<file path="config.mk">
export PLATFORM = asap7
export DESIGN_NAME = display_source_arbiter
export DESIGN_NICKNAME = d
export VERILOG_FILES = /design/src/rtl/display_source_arbiter.sv
export SDC_FILE = /design/constraint.sdc
export NUM_CORES = 1
export LEC_CHECK = 0
export BUFFER_PORTS_ARGS = -buffer_cell BUFx3_ASAP7_75t_R
export CAP_MARGIN = 30
export CORE_ASPECT_RATIO = 1.75
export CORE_UTILIZATION = 60
export CORNER = TC
export CTS_CLUSTER_SIZE = 8
export DETAILED_ROUTE_END_ITERATION = 8
export GPL_TIMING_DRIVEN = 0
export PLACE_DENSITY = 0.84
export SETUP_SLACK_MARGIN = 20.0
export SYNTH_ARGS = -nofsm -noshare
export SYNTH_HDL_FRONTEND = slang
export SYNTH_SLANG_ARGS = --single-unit
</file>
<file path="constraint.sdc">
# times in ps, capacitances in fF
create_clock -name clk5 -period 870 [get_ports clk5]
set_clock_uncertainty 15 [all_clocks]
set_input_delay 87 -clock clk5 [delete_from_list [all_inputs] [get_ports clk5]]
set_output_delay 87 -clock clk5 [all_outputs]
set_load 10 [all_outputs]
</file>
<file path="src/rtl/display_source_arbiter.sv">
// Arbitrates the 4-digit display between keypad entry, ALU result and error requesters.
// Optional macro RESULT_TIMEOUT_EN: a shown result times out back to the last accepted entry.
module display_source_arbiter #(
    parameter int          HOLD_CYCLES  = 5000000,
    parameter int          BLINK_CYCLES = 1250000,
    parameter logic [15:0] ERR_PATTERN  = 16'hEEEE
) (
    input  logic        clk5,
    input  logic        reset,
    input  logic        entry_valid,
    input  logic [16:0] entry_val,
    input  logic [3:0]  entry_point,
    output logic        entry_ack,
    input  logic        result_valid,
    input  logic [16:0] result_val,
    output logic        result_ack,
    input  logic        error_valid,
    output logic        error_ack,
    input  logic        error_clear,
    output logic [16:0] dispVal,
    output logic [3:0]  point,
    output logic        blank,
    output logic [1:0]  state_out
);

    localparam int HW = (HOLD_CYCLES  > 1) ? $clog2(HOLD_CYCLES)  : 1;
    localparam int BW = (BLINK_CYCLES > 1) ? $clog2(BLINK_CYCLES) : 1;
    localparam logic [HW-1:0] HOLD_LOAD = HW'(HOLD_CYCLES - 1);
    localparam logic [BW-1:0] BLINK_TOP = BW'(BLINK_CYCLES - 1);

    typedef enum logic [1:0] {
        IDLE   = 2'b00,
        ENTRY  = 2'b01,
        RESULT = 2'b10,
        ERROR  = 2'b11
    } state_t;

    state_t        state_q;
    logic [16:0]   disp_q;
    logic [3:0]    point_q;
    logic          blank_q;
    logic          entry_ack_q;
    logic          result_ack_q;
    logic          error_ack_q;
    logic [HW-1:0] hold_cnt_q;
    logic [BW-1:0] blink_cnt_q;
`ifdef RESULT_TIMEOUT_EN
    logic [16:0]   shadow_val_q;
    logic [3:0]    shadow_point_q;
`endif

    // The registered ack masks a valid that is still held during its own ack cycle.
    logic err_acc_d, res_acc_d, ent_acc_d;
    assign err_acc_d = error_valid && !error_ack_q;
    assign res_acc_d = result_valid && !result_ack_q && !err_acc_d && (state_q != ERROR);
    assign ent_acc_d = entry_valid && !entry_ack_q && !err_acc_d && !res_acc_d
                       && (state_q != ERROR);

    always_ff @(posedge clk5 or negedge reset) begin
        if (!reset) begin
            state_q        <= IDLE;
            disp_q         <= '0;
            point_q        <= '0;
            blank_q        <= 1'b0;
            entry_ack_q    <= 1'b0;
            result_ack_q   <= 1'b0;
            error_ack_q    <= 1'b0;
            hold_cnt_q     <= '0;
            blink_cnt_q    <= '0;
`ifdef RESULT_TIMEOUT_EN
            shadow_val_q   <= '0;
            shadow_point_q <= '0;
`endif
        end else begin
            entry_ack_q  <= ent_acc_d;
            result_ack_q <= res_acc_d;
            error_ack_q  <= err_acc_d;
            if (err_acc_d) begin
                state_q     <= ERROR;
                disp_q      <= {1'b0, ERR_PATTERN};
                point_q     <= '0;
                blank_q     <= 1'b0;
                hold_cnt_q  <= HOLD_LOAD;
                blink_cnt_q <= '0;
            end else if (res_acc_d) begin
                state_q     <= RESULT;
                disp_q      <= result_val;
                point_q     <= '0;
                blank_q     <= 1'b0;
                blink_cnt_q <= '0;
`ifdef RESULT_TIMEOUT_EN
                hold_cnt_q  <= HOLD_LOAD;
`else
                hold_cnt_q  <= '0;
`endif
            end else if (ent_acc_d) begin
                state_q     <= ENTRY;
                disp_q      <= entry_val;
                point_q     <= entry_point;
                blank_q     <= 1'b0;
                hold_cnt_q  <= '0;
                blink_cnt_q <= '0;
`ifdef RESULT_TIMEOUT_EN
                shadow_val_q   <= entry_val;
                shadow_point_q <= entry_point;
`endif
            end else begin
                case (state_q)
                    ERROR: begin
                        if (hold_cnt_q == '0 || error_clear) begin
                            state_q     <= IDLE;
                            disp_q      <= '0;
                            point_q     <= '0;
                            blank_q     <= 1'b0;
                            hold_cnt_q  <= '0;
                            blink_cnt_q <= '0;
                        end else begin
                            hold_cnt_q <= hold_cnt_q - 1'b1;
                            if (blink_cnt_q == BLINK_TOP) begin
                                blink_cnt_q <= '0;
                                blank_q     <= ~blank_q;
                            end else begin
                                blink_cnt_q <= blink_cnt_q + 1'b1;
                            end
                        end
                    end
`ifdef RESULT_TIMEOUT_EN
                    RESULT: begin
                        if (hold_cnt_q == '0) begin
                            state_q <= ENTRY;
                            disp_q  <= shadow_val_q;
                            point_q <= shadow_point_q;
                        end else begin
                            hold_cnt_q <= hold_cnt_q - 1'b1;
                        end
                    end
`endif
                    default: ;
                endcase
            end
        end
    end

    assign entry_ack  = entry_ack_q;
    assign result_ack = result_ack_q;
    assign error_ack  = error_ack_q;
    assign dispVal    = disp_q;
    assign point      = point_q;
    assign blank      = blank_q;
    assign state_out  = state_q;

endmodule

</file>
* Word-level counts from Yosys, hierarchy flattened
Index checks and enable logic that the tools add are counted.
** Word-level totals
- Flip-flop bits (word level) :: 71
- Output and inout port bits :: 27
- Word-level logic and storage cells :: 67
** Cells by class
- Add/subtract/negate cells :: 2
- Eq/ne operators :: 3
- Mux-type cells :: 32
- Bitwise logic cells :: 1
- Reduce and logical (&&, ||, !) cells :: 20
** Operators by type and width (count)
- 2-to-1 mux 21 bit :: 6
- 2-to-1 mux 23 bit :: 5
- 2-to-1 mux 17 bit :: 5
- logical NOT 23 bit :: 1
- subtractor 23 x 1 -> 23 bit, second input constant :: 1
- adder 21 x 1 -> 21 bit, second input constant :: 1
- == test 21 bit, second input constant :: 1
- 2-to-1 mux 4 bit :: 5
- 2-to-1 mux 2 bit :: 5
- logical AND 1 bit :: 8
- nonzero test 4 bit :: 2
- 2-to-1 mux 1 bit :: 6
- logical NOT 1 bit :: 5
- nonzero test 5 bit :: 1
- AND reduction 2 bit :: 2
- == test 2 bit, second input constant :: 1
- != test 2 bit, second input constant :: 1
- logical OR 1 bit :: 1
- inverter 1 bit :: 1

* Longest topological paths before layout
Gate-level depths: netlist of the first run.
- Depth after elaboration :: 11
- Gate-level depth with buffers :: 7
- Depth with buffers taken out :: 6

* Worst setup path after synthesis of the first run
Ideal clock, no wire load.
- Kind :: input port to flip-flop
- From :: in result_valid
- To :: reg hold_cnt_q[0]
- Setup time :: 28.6 ps
- Data arrival time :: 272.7 ps
- Path slack :: 553.7 ps
- Stages :: 6
- Path through :: OA211x2 OR3x1 OR2x2 BUFx2 OR3x1 AOI22x1
** On the way
- Longest elaborated chain between the ends :: 9
** Ends and longest elaborated chain
- start: declaration :: RTL line 14 : input logic result_valid,
- logical AND 1 bit (*) (3 in a row) :: RTL line 55 : assign res_acc_d = result_valid && !result_ack_q && !err_acc_d && (state_q != ERROR);
- logical NOT 1 bit :: RTL line 56 : assign ent_acc_d = entry_valid && !entry_ack_q && !err_acc_d && !res_acc_d
- logical AND 1 bit :: RTL line 56
- logical AND 1 bit :: RTL line 57 : && (state_q != ERROR);
- 2-to-1 mux 23 bit :: RTL line 96 : end else if (ent_acc_d) begin
- 2-to-1 mux 23 bit :: RTL line 85 : end else if (res_acc_d) begin
- 2-to-1 mux 23 bit :: RTL line 78 : if (err_acc_d) begin
- end signal: assignment :: RTL line 118 : hold_cnt_q <= hold_cnt_q - 1'b1;
- end: declaration :: RTL line 45 : logic [HW-1:0] hold_cnt_q;
Every way passes the cells marked *; elsewhere a longest branch is shown, timed or not.
A chain may end at the register's enable or synchronous reset.

* Final worst setup path of the first run
- From :: reg error_ack_q, in the netlist error_ack
- To :: reg blank_q, in the netlist blank
** On the way
- Longest elaborated chain between the ends :: 11
** Ends and longest elaborated chain
- start: declaration :: RTL line 44 : logic error_ack_q;
- start signal: assignment :: RTL line 77 : error_ack_q <= err_acc_d;
- logical NOT 1 bit (*) :: RTL line 54 : assign err_acc_d = error_valid && !error_ack_q;
- logical AND 1 bit (*) :: RTL line 54
- logical NOT 1 bit :: RTL line 55, 56
- logical AND 1 bit (2 in a row) :: RTL line 55
- logical NOT 1 bit :: RTL line 56
- logical AND 1 bit :: RTL line 56
- logical AND 1 bit :: RTL line 57
- 2-to-1 mux 1 bit :: RTL line 96
- 2-to-1 mux 1 bit :: RTL line 85
- 2-to-1 mux 1 bit :: RTL line 78
- end signal: assignment :: RTL line 121 : blank_q <= ~blank_q;
- end: declaration :: RTL line 41 : logic blank_q;
Marks and branches as above.

==> reports/metrics.csv, run 1 <==
stage,metric,value,unit
status,outcome,finished clean,
floorplan,fp.dieW,9.76,um
yosys,yosys.area.top_type,DFFASRHQNx1_ASAP7_75t_R,
clocking,clk_transition_reported_paths,25,ps
power_and_ir_drop,power.share.switching,0.466,
yosys,synth_async_sr_flop_share,1.00,
worst_setup_path,setup.worst_path.end_class,flip-flop,
worst_setup_path,worst-r2r-cell-count,7,
power_and_ir_drop,power_per_cell_area,3860,nW/um^2
sta,final.min_clock_period,352,ps
clocking,postCtsResizedCells,0,
clocking,cts.path.max_buffers,2,
min_path,hp-class,input pin to asynchronous set/reset pin,
floorplan,floorplan.die.height,15.6,um
worst_setup_path,worstPathBufferInverterCount,2,
worst_setup_path,max_stage_delay,85,ps
yosys,ys_types,42,
yosys,synthCells,416,
global_routing,first_pass_grt_wire_length,2.21,mm
sta,timing.slew.headroom,0.715,
floorplan,total_die_area,152,sq um
cells_and_area,filler_cell_count,541,
global_routing,grt_start_max_net_pins,72,
power_and_ir_drop,p_leak,53.0,nW
worst_setup_path,critPathLaunch,error_ack,
power_and_ir_drop,clkPwrFrac,0.201,
worst_setup_path,reg_to_reg_critical_path_endpoint,blank,
worst_setup_path,worstReg2RegStart,error_ack,
sta,final.setup.tns,0,ps
worst_setup_path,critical_path_class,flip-flop to flip-flop,
yosys,synthMostInstantiatedCell,DFFASRHQNx1_ASAP7_75t_R,
sta,slew_viol_final,0,
placed_design,gp_congestion,0.562,
run,cap_viol_max_count,0,
global_routing,grt.overflow.total,0,
floorplan,row_count,50,
floorplan,start_util,0.607,
placed_design,detailedPlacementHpwl,1.07,mm
cells_and_area,area_used_by_sequential_logic_in_the_layout,26.9,sq um
drt,number_of_iterations_in_the_first_detailed_routing_pass,4,
clocking,cts.sink_count,71,
power_and_ir_drop,combinationalPowerShare,0.460,
global_routing,grt.total_usage,0.114,
yosys,most_used_standard_cells_in_the_synthesized_netlist,"DFFASRHQNx1_ASAP7_75t_R, INVx1_ASAP7_75t_R, AND3x1_ASAP7_75t_R",
placed_design,place.port_buffers,70,
cells_and_area,area_growth,22.2,%
yosys,sequential_element_share_of_the_synthesized_area,0.425,
sta,fin_ws,518,ps
worst_setup_path,setup.reg_to_reg.worst_slack,518,ps
worst_setup_path,cp_data_required_time,902,ps
cells_and_area,layout.nets,612,
placed_design,dpl_worst_slack,509,ps
sta,grt_setup_unrepaired,false,
worst_setup_path,startpoint_class_of_the_critical_path,flip-flop,
worst_setup_path,timing.critical_path.cells,NAND2x2 -> INVx2 -> OR3x1 -> NOR2x2 -> BUFx2 -> AND5x1 -> AO21x1,
cells_and_area,multi_input_area,31.4,sq um
floorplan,boundaryPins,71,
yosys,synth.ff_latch_count,71,
clocking,tritoncts_clock_tree,done,
sta,max_slew.worst_pin.slew,91.2,ps
clocking,postCtsSetupRepairBufs,0,
clocking,clock-root-buffer,BUFx4_ASAP7_75t_R,
yosys,synth.cell_area,63.3,sq um
sta,post-route-period-util,0.405,
yosys,yosys-top-cells-area,"DFFASRHQNx1_ASAP7_75t_R, AND3x1_ASAP7_75t_R, AO31x2_ASAP7_75t_R, AOI221x1_ASAP7_75t_R, INVx1_ASAP7_75t_R",
cells_and_area,fraction_of_layout_cells_with_a_size_suffix_above_1,0.354,
drt,route.final.wire_length,1.40,mm
drt,post-route-drc-count,0,
worst_setup_path,worst-endpoint-arrival,384,ps
clocking,clk-insertion-delay-late,65,ps
power_and_ir_drop,internal-power,0.159,mW
drt,detailroute.via_count,4787,
floorplan,core_area,104,sq um
worst_setup_path,critPathSlowestCell,DFFASRHQNx1_ASAP7_75t_R,
drt,m2_wirelength,395,um
yosys,synth_top_flop_cell,DFFASRHQNx1_ASAP7_75t_R,
worst_setup_path,critPathMaxFanout,10,
drt,drtIter0Drc,76,
sta,hold_fails_final_rpt,0,
drt,post_drt_via_cell_ratio,7.11,
clocking,ctsHoldBuffers,0,
sta,timing.final.setup_violations,0,
power_and_ir_drop,power.switching,0.139,mW
sta,achievable-frequency,2.84,GHz
cells_and_area,n_antenna_cell,0,
clocking,cts-htree-levels,3,
drt,detailroute.wirelength.m3,823,um
drt,wl_per_cell,2.08,um
worst_setup_path,critical_path.top_delay_family,simple AND/OR/NAND/NOR gates,
clocking,cts-buffers-inserted,9,
yosys,yosysTopAreaCellShare,0.425,
yosys,synth_area_per_cell,0.152,sq um
drt,route.antenna.remaining_nets,0,
power_and_ir_drop,power_frac_seq,0.339,
yosys,synthesis.yosys.warnings,1,
global_routing,via_count_of_the_first_global_routing_pass,4732,
power_and_ir_drop,vdd.ir_drop.worst,1110,uV
drt,route.m4.wl,97,um
how the worst max path moves through the flow:
stage	to	slack, ps	depth (start not counted)
finish	blank	518	7
floorplan	hold_cnt_q[0]	554	6
CTS	blank	520	7
global placement	blank	513	8
detailed placement	dispVal[9]	509	7
global route	blank	510	7
per-layer routing:
layer  global-route usage  up-vias  part of all wire
M5                 0.0568        0             0.059
M3                  0.277      304              0.59
M7                      0        -                 0
M6                      0        0                 0
M4                 0.0199       78             0.069
M1                      -     1731                 -
M2                  0.194     2674              0.28
cell usage in the layout (no fill, tap or decap), types with 8 or more instances in the layout:
master                    n
AND2x2_ASAP7_75t_R       18
AND3x1_ASAP7_75t_R       34
AND4x1_ASAP7_75t_R        9
AO21x1_ASAP7_75t_R        8
AO221x1_ASAP7_75t_R       8
AO31x2_ASAP7_75t_R       12
AO32x1_ASAP7_75t_R        9
AOI21x1_ASAP7_75t_R      20
AOI221x1_ASAP7_75t_R     12
BUFx2_ASAP7_75t_R        16
BUFx3_ASAP7_75t_R        78
BUFx4_ASAP7_75t_R         9
DFFASRHQNx1_ASAP7_75t_R  71
INVx1_ASAP7_75t_R        56
NAND2x1_ASAP7_75t_R      12
NOR2x1_ASAP7_75t_R       10
OA211x2_ASAP7_75t_R      19
OAI21x1_ASAP7_75t_R       8
OR2x2_ASAP7_75t_R        10
OR3x1_ASAP7_75t_R        13
TIEHIx1_ASAP7_75t_R      71
stage by stage:
step | area, sq um | power, mW | util | hold WS, ps | std cells
5_1_grt | 77.3 | 0.306 | 0.742 | 7.65 | 673
4_1_cts | 76.9 | 0.297 | 0.737 | 22.8 | 672
3_5_place_dp | 75.4 | 0.239 | 0.723 | 42.8 | 656
6_report | 77.3 | 0.298 | 0.742 | 11.3 | 673
3_3_place_gp | 75.4 | 0.238 | 0.723 | 41.2 | 656
2_1_floorplan | 66.3 | 0.206 | - | 39.0 | 486
power by group through the flow:
stage | Clock (mW) | Combinational [mW] | Sequential, mW
final | 0.0601 | 0.137 | 0.101
after CTS | 0.0600 | 0.136 | 0.101
after global routing | 0.0627 | 0.142 | 0.102
after global placement | 0 | 0.135 | 0.103
after floorplan | 0 | 0.105 | 0.101
after detailed placement | 0 | 0.136 | 0.103
state kept, by name, indices dropped and copies added, names as in the netlist:
register / count
blink_cnt_q: 21
hold_cnt_q: 23
dispVal: 17
result_ack: 1
error_ack: 1
entry_ack: 1
blank: 1
state_out: 2
point: 4
kinds of logic after synthesis:
group                     Yosys count  synth area share
and+or+nand+nor                   132             0.208
DFF                                71             0.425
AOI/OAI and AO/OA                 117             0.262
buffers and inverters              85            0.0783
xor gates and xnor gates           10            0.0253
other                               1          0.000691
cell type report:
class / instances / area share
sequential: 71 / 0.348
tie: 71 / 0.0402
buffer: 28 / 0.0317
multi-input combinational: 259 / 0.406
clock buffer: 9 / 0.0119
clock inverter: 7 / 0.00754
inverter: 57 / 0.0324
tap: 100 / 0.0377
timing repair buffer: 71 / 0.0849
No activity file was read; power rests on OpenSTA's default activity.
==> inputs of run 2 (changes only) <==
ABC_AREA = 1   (was not set)
CORE_UTILIZATION = 53   (was 60)
PLACE_DENSITY = 0.79   (was 0.84)
clock period = 310 ps   (was 870 ps; I/O delays follow)
==> reports/metrics.csv, run 2 <==
stage,metric,value,unit,change
status,outcome,"complete, but fails checks",,
status,failing_checks,setup timing,,
sta,max_slew.worst_pin.slew,148,ps,+57.2 ps
sta,slew_viol_final,0,,unchanged
worst_setup_path,critical_path.top_delay_family,simple AND/OR/NAND/NOR gates,,
clocking,clk_transition_reported_paths,24,ps,about the same
sta,timing.final.setup_violations,34,,+34
sta,timing.slew.headroom,0.536,,-0.179
global_routing,first_pass_grt_wire_length,2.43,mm,+9.9%
drt,detailroute.via_count,5146,,+7.5%
cells_and_area,most-common-layout-cells,"BUFx3_ASAP7_75t_R, BUFx2_ASAP7_75t_R, DFFASRHQNx1_ASAP7_75t_R, TIEHIx1_ASAP7_75t_R",,
global_routing,via_count_of_the_first_global_routing_pass,5257,,+11%
cells_and_area,multi_input_area,35.9,sq um,+15%
yosys,synthCells,470,,+13%
worst_setup_path,worst-endpoint-arrival,353,ps,-32 ps
yosys,share_of_the_synthesized_netlist_area_taken_by_xor_and_xnor_gates,0.0273,,+0.00198
cells_and_area,area_used_by_sequential_logic_in_the_layout,26.9,sq um,unchanged
yosys,synth.cell_area,64.6,sq um,+2.0%
power_and_ir_drop,power.switching,0.433,mW,+210%
drt,post_drt_via_cell_ratio,5.89,,-17%
cells_and_area,layout.nets,806,,+32%
power_and_ir_drop,internal-power,0.548,mW,+240%
cells_and_area,fin_area,94.6,sq um,+22%
run,cap_viol_max_count,0,,unchanged
clocking,clock-root-buffer,BUFx4_ASAP7_75t_R,,
floorplan,fp.dieW,10.3,um,+6.0%
yosys,post_synth_and_or_nand_nor_area_fraction,0.323,,+0.115
sta,hold_fails_final_rpt,0,,unchanged
yosys,sequential_element_share_of_the_synthesized_area,0.417,,-0.00845
floorplan,boundaryPins,71,,unchanged
yosys,yosys.area.top_type,DFFASRHQNx1_ASAP7_75t_R,,
placed_design,post_dp_cell_area,77.6,sq um,+3.0%
cells_and_area,filler_cell_count,490,,-9.4%
global_routing,grt.total_usage,0.111,,-0.00308
cells_and_area,largest_register_ff_count,23,,unchanged
power_and_ir_drop,clkPwrFrac,0.196,,-0.005
cells_and_area,area_growth,46.5,%,
cells_and_area,fraction_of_layout_cells_with_a_size_suffix_above_1,0.451,,+0.0968
clocking,cts.sink_count,71,,unchanged
yosys,yosysTopAreaCellShare,0.417,,-0.00845
worst_setup_path,timing.critical_path.cells,NAND2x2 -> NOR2x2 -> NAND2x2 -> NOR2x2 -> AOI21x1 -> NAND3x1 -> NAND2x2 -> BUFx6f -> NAND2x1 -> NAND2x1,,
floorplan,row_count,53,,+6.0%
sta,achievable-frequency,3.11,GHz,+9.5%
yosys,synth-compound-area-share,0.162,,-0.101
global_routing,grt_start_max_net_pins,40,,-44%
power_and_ir_drop,total_power,0.981,mW,+230%
power_and_ir_drop,power.share.switching,0.441,,-0.0248
worst_setup_path,cp_data_required_time,341,ps,-561 ps
yosys,synthMostInstantiatedCell,NAND2x1_ASAP7_75t_R,,
clocking,clk-insertion-delay-late,64,ps,about the same
yosys,adder_and_majority_cell_fraction_of_the_synthesized_area,0,,unchanged
yosys,synth.ff_latch_count,71,,unchanged
drt,drtIter0Drc,77,,+1.3%
worst_setup_path,critPathMaxFanout,5,,-5
placed_design,detailedPlacementHpwl,996,um,-6.8%
sta,final.min_clock_period,322,ps,-30.6 ps
cells_and_area,max_flop_register,hold_cnt_q,,
placed_design,place.port_buffers,70,,unchanged
worst_setup_path,critical_path_class,flip-flop to flip-flop,,
clocking,cts.path.max_buffers,2,,unchanged
min_path,hp-class,input pin to flip-flop,,
power_and_ir_drop,vdd.ir_drop.worst,3420,uV,+210%
drt,wl_per_cell,1.79,um,-14%
clocking,tritoncts_clock_tree,done,,
power_and_ir_drop,power_per_cell_area,10400,nW/um^2,+170%
floorplan,floorplan.die.height,16.6,um,+6.5%
power_and_ir_drop,p_leak,74.8,nW,+41%
yosys,synthesis.yosys.warnings,1,,unchanged
cells_and_area,layout_commonest_cell,BUFx3_ASAP7_75t_R,,
drt,number_of_iterations_in_the_first_detailed_routing_pass,3,,-1
sta,post-route-period-util,1.04,,+0.633
yosys,synth_area_per_cell,0.137,sq um,-9.7%
power_and_ir_drop,combinationalPowerShare,0.524,,+0.064
drt,post-route-drc-count,0,,unchanged
worst_setup_path,setup.worst_path.end_class,flip-flop,,
worst_setup_path,startpoint_class_of_the_critical_path,flip-flop,,
placed_design,gp_congestion,0.543,,-3.5%
sta,grt_setup_unrepaired,true,,
yosys,most_used_standard_cells_in_the_synthesized_netlist,"NAND2x1_ASAP7_75t_R, DFFASRHQNx1_ASAP7_75t_R, INVx1_ASAP7_75t_R",,
worst_setup_path,worst_path_most_repeated_cell,NAND2x2_ASAP7_75t_R,,
clocking,cts-htree-levels,3,,unchanged
worst_setup_path,max_stage_delay,72,ps,-12 ps
yosys,synth_top_flop_cell,DFFASRHQNx1_ASAP7_75t_R,,
floorplan,total_die_area,172,sq um,+13%
worst_setup_path,critPathSlowestCell,DFFASRHQNx1_ASAP7_75t_R,,
sta,fin_ws,-11.6,ps,-529 ps
floorplan,start_util,0.543,,-0.0645
floorplan,core_area,119,sq um,+14%
drt,route.antenna.remaining_nets,0,,unchanged
power_and_ir_drop,power_frac_seq,0.280,,-0.059
global_routing,grt.overflow.total,0,,unchanged
clocking,cts-buffers-inserted,9,,unchanged
sta,hold_slack,3.76,ps,-7.53 ps
cells_and_area,n_antenna_cell,0,,unchanged
yosys,dominant_combinational_cell_family_by_area_after_synthesis,simple AND/OR/NAND/NOR gates,,
drt,route.final.wire_length,1.57,mm,+12%
worst_setup_path,worstPathBufferInverterCount,1,,-1
yosys,synth_async_sr_flop_share,1.00,,unchanged
yosys,yosys-top-cells-area,"DFFASRHQNx1_ASAP7_75t_R, NAND2x1_ASAP7_75t_R, AOI21x1_ASAP7_75t_R, NOR2x1_ASAP7_75t_R, INVx1_ASAP7_75t_R",,
yosys,ys_types,27,,-36%
-- run 2: cell types whose count changed after synthesis, sizes merged, moves of 12 or more --
cell | before | now
INV | 57 | 73
OA211 | 19 | 0
NAND2 | 13 | 96
AO31 | 12 | 0
BUF | 28 | 14
OA21 | 4 | 18
AOI21 | 20 | 36
AOI221 | 12 | 0
NOR2 | 11 | 45
-- run 2: area by class of cell --
| cell class | instances | share of cell area |
|---|---|---|
| multi-input combinational | 311 | 0.380 |
| inverter | 73 | 0.0359 |
| clock buffer | 12 | 0.0156 |
| timing repair buffer | 211 | 0.197 |
| tie | 71 | 0.0328 |
| sequential | 71 | 0.285 |
| clock inverter | 4 | 0.00339 |
| tap | 106 | 0.0327 |
| buffer | 14 | 0.0184 |
-- run 2: logic make-up (layout without fill, tap and decap cells) --
kind of cell	Yosys count	count (layout)
compound gates	90	90
xor+xnor	11	11
flops	71	71
other cells	1	71
buf+inv	87	314
simple gates	210	210
-- run 2: worst min-delay path, delay by kind of cell --
kind / cells / cell delay [ps]
buffers and inverters: 3 / 48
and+or+nand+nor: 1 / 12
AOI/OAI and AO/OA: 1 / 8
-- run 2: power groups by stage --
stage          registers [mW]  clock network [mW]  logic [mW]
2_1_floorplan           0.281                   0       0.323
3_3_place_gp            0.284                   0       0.396
3_5_place_dp            0.285                   0       0.402
4_1_cts                 0.274               0.194       0.488
5_1_grt                 0.277               0.202       0.530
6_report                0.274               0.192       0.514
-- run 2: through the flow --
stage          std cells  setup WS [ps]   util  TNS (ps)
2_1_floorplan        540          -21.3      -      -562
3_3_place_gp         716          -52.9  0.649     -2444
3_5_place_dp         717          -58.7  0.652     -2705
4_1_cts              851          0.419  0.768         0
5_1_grt              873          -13.9  0.795      -415
6_report             873          -11.6  0.795      -236
-- run 2: metal layers --
| layer | wire [um] | track usage | up-vias | part of all wire |
|---|---|---|---|---|
| M4 | 99 | 0.0205 | 75 | 0.063 |
| M6 | 0 | 0 | 0 | 0 |
| M3 | 956 | 0.275 | 262 | 0.61 |
| M5 | 76 | 0.0476 | 0 | 0.049 |
| M2 | 433 | 0.187 | 2823 | 0.28 |
| M7 | 0 | 0 | - | 0 |
| M1 | - | - | 1986 | - |
-- run 2: path summary, 6_finish.rpt --
path                                 from         endpoint  slack, ps  depth (start not counted)
max                         hold_cnt_q[1]       dispVal[3]        -12                         10
min                        entry_point[0]         point[0]          4                          5
max reg2reg                 hold_cnt_q[1]       dispVal[3]        -12                         10
min reg2reg                      point[0]         point[0]         40                          1
max in group asynchronous           reset  blink_cnt_q[19]        201                          5
min in group asynchronous           reset       dispVal[4]         11                          5
-- run 2: what timing repair did --
item | CTS | global route
pin swaps | 28 | 36
hold buffers | 70 | 5
setup buffers | 43 | 17
endpoints found under the hold margin | 54 | 5
cloned | 5 | 0
endpoints found under the setup margin | 68 | 68
gates resized for setup | 50 | 24
==> inputs of run 3 (changes only) <==
GPL_TIMING_DRIVEN = 1   (was 0)
RECOVER_POWER = 50   (was not set)
==> reports/metrics.csv, run 3 (synthesis gave the netlist of run 2 again) <==
stage,metric,value,unit,change
floorplan,core_area,119,sq um,unchanged
drt,number_of_iterations_in_the_first_detailed_routing_pass,3,,unchanged
cells_and_area,fraction_of_layout_cells_with_a_size_suffix_above_1,0.439,,-0.0119
placed_design,post_dp_cell_area,80.5,sq um,+3.7%
worst_setup_path,max_stage_delay,69,ps,-3 ps
cells_and_area,final_core_util,0.782,,-0.0123
cells_and_area,layout.nets,804,,-0.25%
cells_and_area,max_flop_register,hold_cnt_q,,
floorplan,floorplan.die.height,16.6,um,unchanged
floorplan,row_count,53,,unchanged
sta,timing.slew.headroom,0.444,,-0.0926
sta,max_slew.worst_pin.slew,178,ps,+29.6 ps
status,outcome,finished clean,,
drt,route.m4.wl,117,um,+18%
run,cap_viol_max_count,0,,unchanged
placed_design,place.port_buffers,70,,unchanged
cells_and_area,fin_area,93.1,sq um,-1.5%
power_and_ir_drop,p_leak,72.4,nW,-3.2%
floorplan,boundaryPins,71,,unchanged
sta,slew_viol_final,0,,unchanged
cells_and_area,n_antenna_cell,0,,unchanged
cells_and_area,area_growth,44.2,%,
power_and_ir_drop,vdd.ir_drop.worst,3400,uV,-0.54%
global_routing,grt.total_usage,0.102,,-0.00858
power_and_ir_drop,total_power,0.973,mW,-0.80%
worst_setup_path,critPathMaxFanout,6,,+1
clocking,clk_transition_reported_paths,27,ps,+3 ps
global_routing,grt.overflow.total,0,,unchanged
cells_and_area,layout_commonest_cell,BUFx3_ASAP7_75t_R,,
worst_setup_path,critical_path_class,flip-flop to flip-flop,,
placed_design,detailedPlacementHpwl,1.03,mm,+3.2%
clocking,cts.sink_count,71,,unchanged
drt,route.antenna.remaining_nets,0,,unchanged
global_routing,first_pass_grt_wire_length,2.27,mm,-6.5%
clocking,clk-insertion-delay-late,65,ps,about the same
sta,hold_fails_final_rpt,0,,unchanged
sta,grt_setup_unrepaired,true,,
worst_setup_path,critPathSlowestCell,DFFASRHQNx1_ASAP7_75t_R,,
drt,post-route-drc-count,0,,unchanged
worst_setup_path,timing.critical_path.cells,NAND2x1 -> NOR2x1 -> NAND2x2 -> NOR2x2 -> AOI21x1 -> NAND3x1 -> NAND2x2 -> BUFx6f -> NAND2x1 -> NAND2x1,,
worst_setup_path,setup.worst_path.end_class,flip-flop,,
sta,final.min_clock_period,305,ps,-16.6 ps
sta,achievable-frequency,3.28,GHz,+5.5%
drt,wl_per_cell,1.78,um,-0.73%
cells_and_area,largest_register_ff_count,23,,unchanged
drt,m2_wirelength,428,um,-1.2%
sta,post-route-period-util,0.984,,-0.0536
clocking,tritoncts_clock_tree,done,,
drt,detailroute.wirelength.m3,922,um,-3.6%
floorplan,start_util,0.543,,unchanged
worst_setup_path,cp_data_required_time,341,ps,about the same
drt,drtIter0Drc,42,,-45%
placed_design,gp_congestion,0.573,,+5.6%
cells_and_area,most-common-layout-cells,"BUFx3_ASAP7_75t_R, BUFx2_ASAP7_75t_R, DFFASRHQNx1_ASAP7_75t_R, TIEHIx1_ASAP7_75t_R, NAND2x1_ASAP7_75t_R",,
floorplan,total_die_area,172,sq um,unchanged
worst_setup_path,setup.reg_to_reg.worst_slack,5,ps,+17 ps
clocking,cts-htree-levels,3,,unchanged
sta,final.setup.tns,0,ps,+236 ps
worst_setup_path,worst-endpoint-arrival,336,ps,-17 ps
worst_setup_path,startpoint_class_of_the_critical_path,flip-flop,,
min_path,hp-class,input pin to flip-flop,,
global_routing,grt_start_max_net_pins,37,,-7.5%
clocking,clock-root-buffer,BUFx4_ASAP7_75t_R,,
sta,timing.final.setup_violations,0,,-100%
worst_setup_path,worst_path_most_repeated_cell,NAND2x1_ASAP7_75t_R,,
clocking,cts.path.max_buffers,2,,unchanged
clocking,cts-buffers-inserted,9,,unchanged
floorplan,fp.dieW,10.3,um,unchanged
drt,route.final.wire_length,1.55,mm,-0.96%
drt,detailroute.via_count,5256,,+2.1%
drt,post_drt_via_cell_ratio,6.03,,+2.4%
power_and_ir_drop,power_per_cell_area,10400,nW/um^2,+0.75%
global_routing,via_count_of_the_first_global_routing_pass,5142,,-2.2%
==> run 3: changes by cell type in the layout (fill, tap and decap cells not counted), moves of 2 or more <==
cell and change:
NAND2x1_ASAP7_75t_R +5, NAND2x2_ASAP7_75t_R -5, BUFx2_ASAP7_75t_R -4, NOR2x1_ASAP7_75t_R +4, NOR2x2_ASAP7_75t_R -4, BUFx6f_ASAP7_75t_R +3
INVx2_ASAP7_75t_R +3, BUFx12f_ASAP7_75t_R -2, BUFx8_ASAP7_75t_R -2, INVx1_ASAP7_75t_R -2, NAND3x1_ASAP7_75t_R +2, NAND3x2_ASAP7_75t_R -2
==> run 3: cell type report <==
cell class	count	area (sq um)
multi-input cells	311	35.1
flip-flops and latches	71	26.9
fillers	495	25.9
inverters	73	3.40
tie cells	71	3.11
repair buffers	223	19.8
clock inverters	6	0.525
well taps	106	3.09
clock buffers	10	1.12
==> run 3: metrics by stage <==
stage,instances,worst slack [ps],hold WS (ps)
floorplan,540,-21.3,-5.16
global placement,748,9.59,36.4
global route,871,-2.17,0.898
detailed placement,749,4.31,34.6
finish,871,5.05,0.986
CTS,843,9.69,0.344
==> run 3: final timing paths <==
check	startpoint	endpoint	depth (start not counted)
worst min register to register	point[2]	point[2]	1
min in group asynchronous	reset	dispVal[1]	5
worst min-delay path	entry_val[7]	dispVal[7]	5
worst max-delay path	hold_cnt_q[4]	dispVal[13]	10
worst max register to register	hold_cnt_q[4]	dispVal[13]	10
max in group asynchronous	reset	hold_cnt_q[22]	5
==> run 3: repair_timing <==
item | 4_1_cts | 5_1_grt
endpoints found under the hold margin | 57 | 4
cloned | 0 | 5
pin swaps | 8 | 43
hold buffers | 70 | 4
setup endpoints to repair | 63 | 67
setup buffers | 8 | 19
resized for setup | 12 | 56
==> run 3: critical path: cells and delay by family, from the launching register on <==
| family | cells | cell delay [ps] |
|---|---|---|
| AO/OA/AOI/OAI | 1 | 21 |
| buffers and inverters | 1 | 28 |
| flip-flops | 1 | 69 |
| AND/OR/NAND/NOR | 8 | 148 |
==> run 3: layer usage <==
layer / part of all wire / vias to the layer above / track usage
M1: - / 1983 / -
M2: 0.28 / 2867 / 0.177
M3: 0.59 / 321 / 0.250
M4: 0.075 / 85 / 0.0188
M5: 0.054 / 0 / 0.0440
M6: 0 / 0 / 0
M7: 0 / - / 0
==> run 3: where the power goes <==
group          total (mW)  switching (mW)  internal, mW
combinational       0.516           0.306         0.210
clock               0.181           0.106        0.0750
sequential          0.275          0.0288         0.246
total               0.973           0.441         0.532
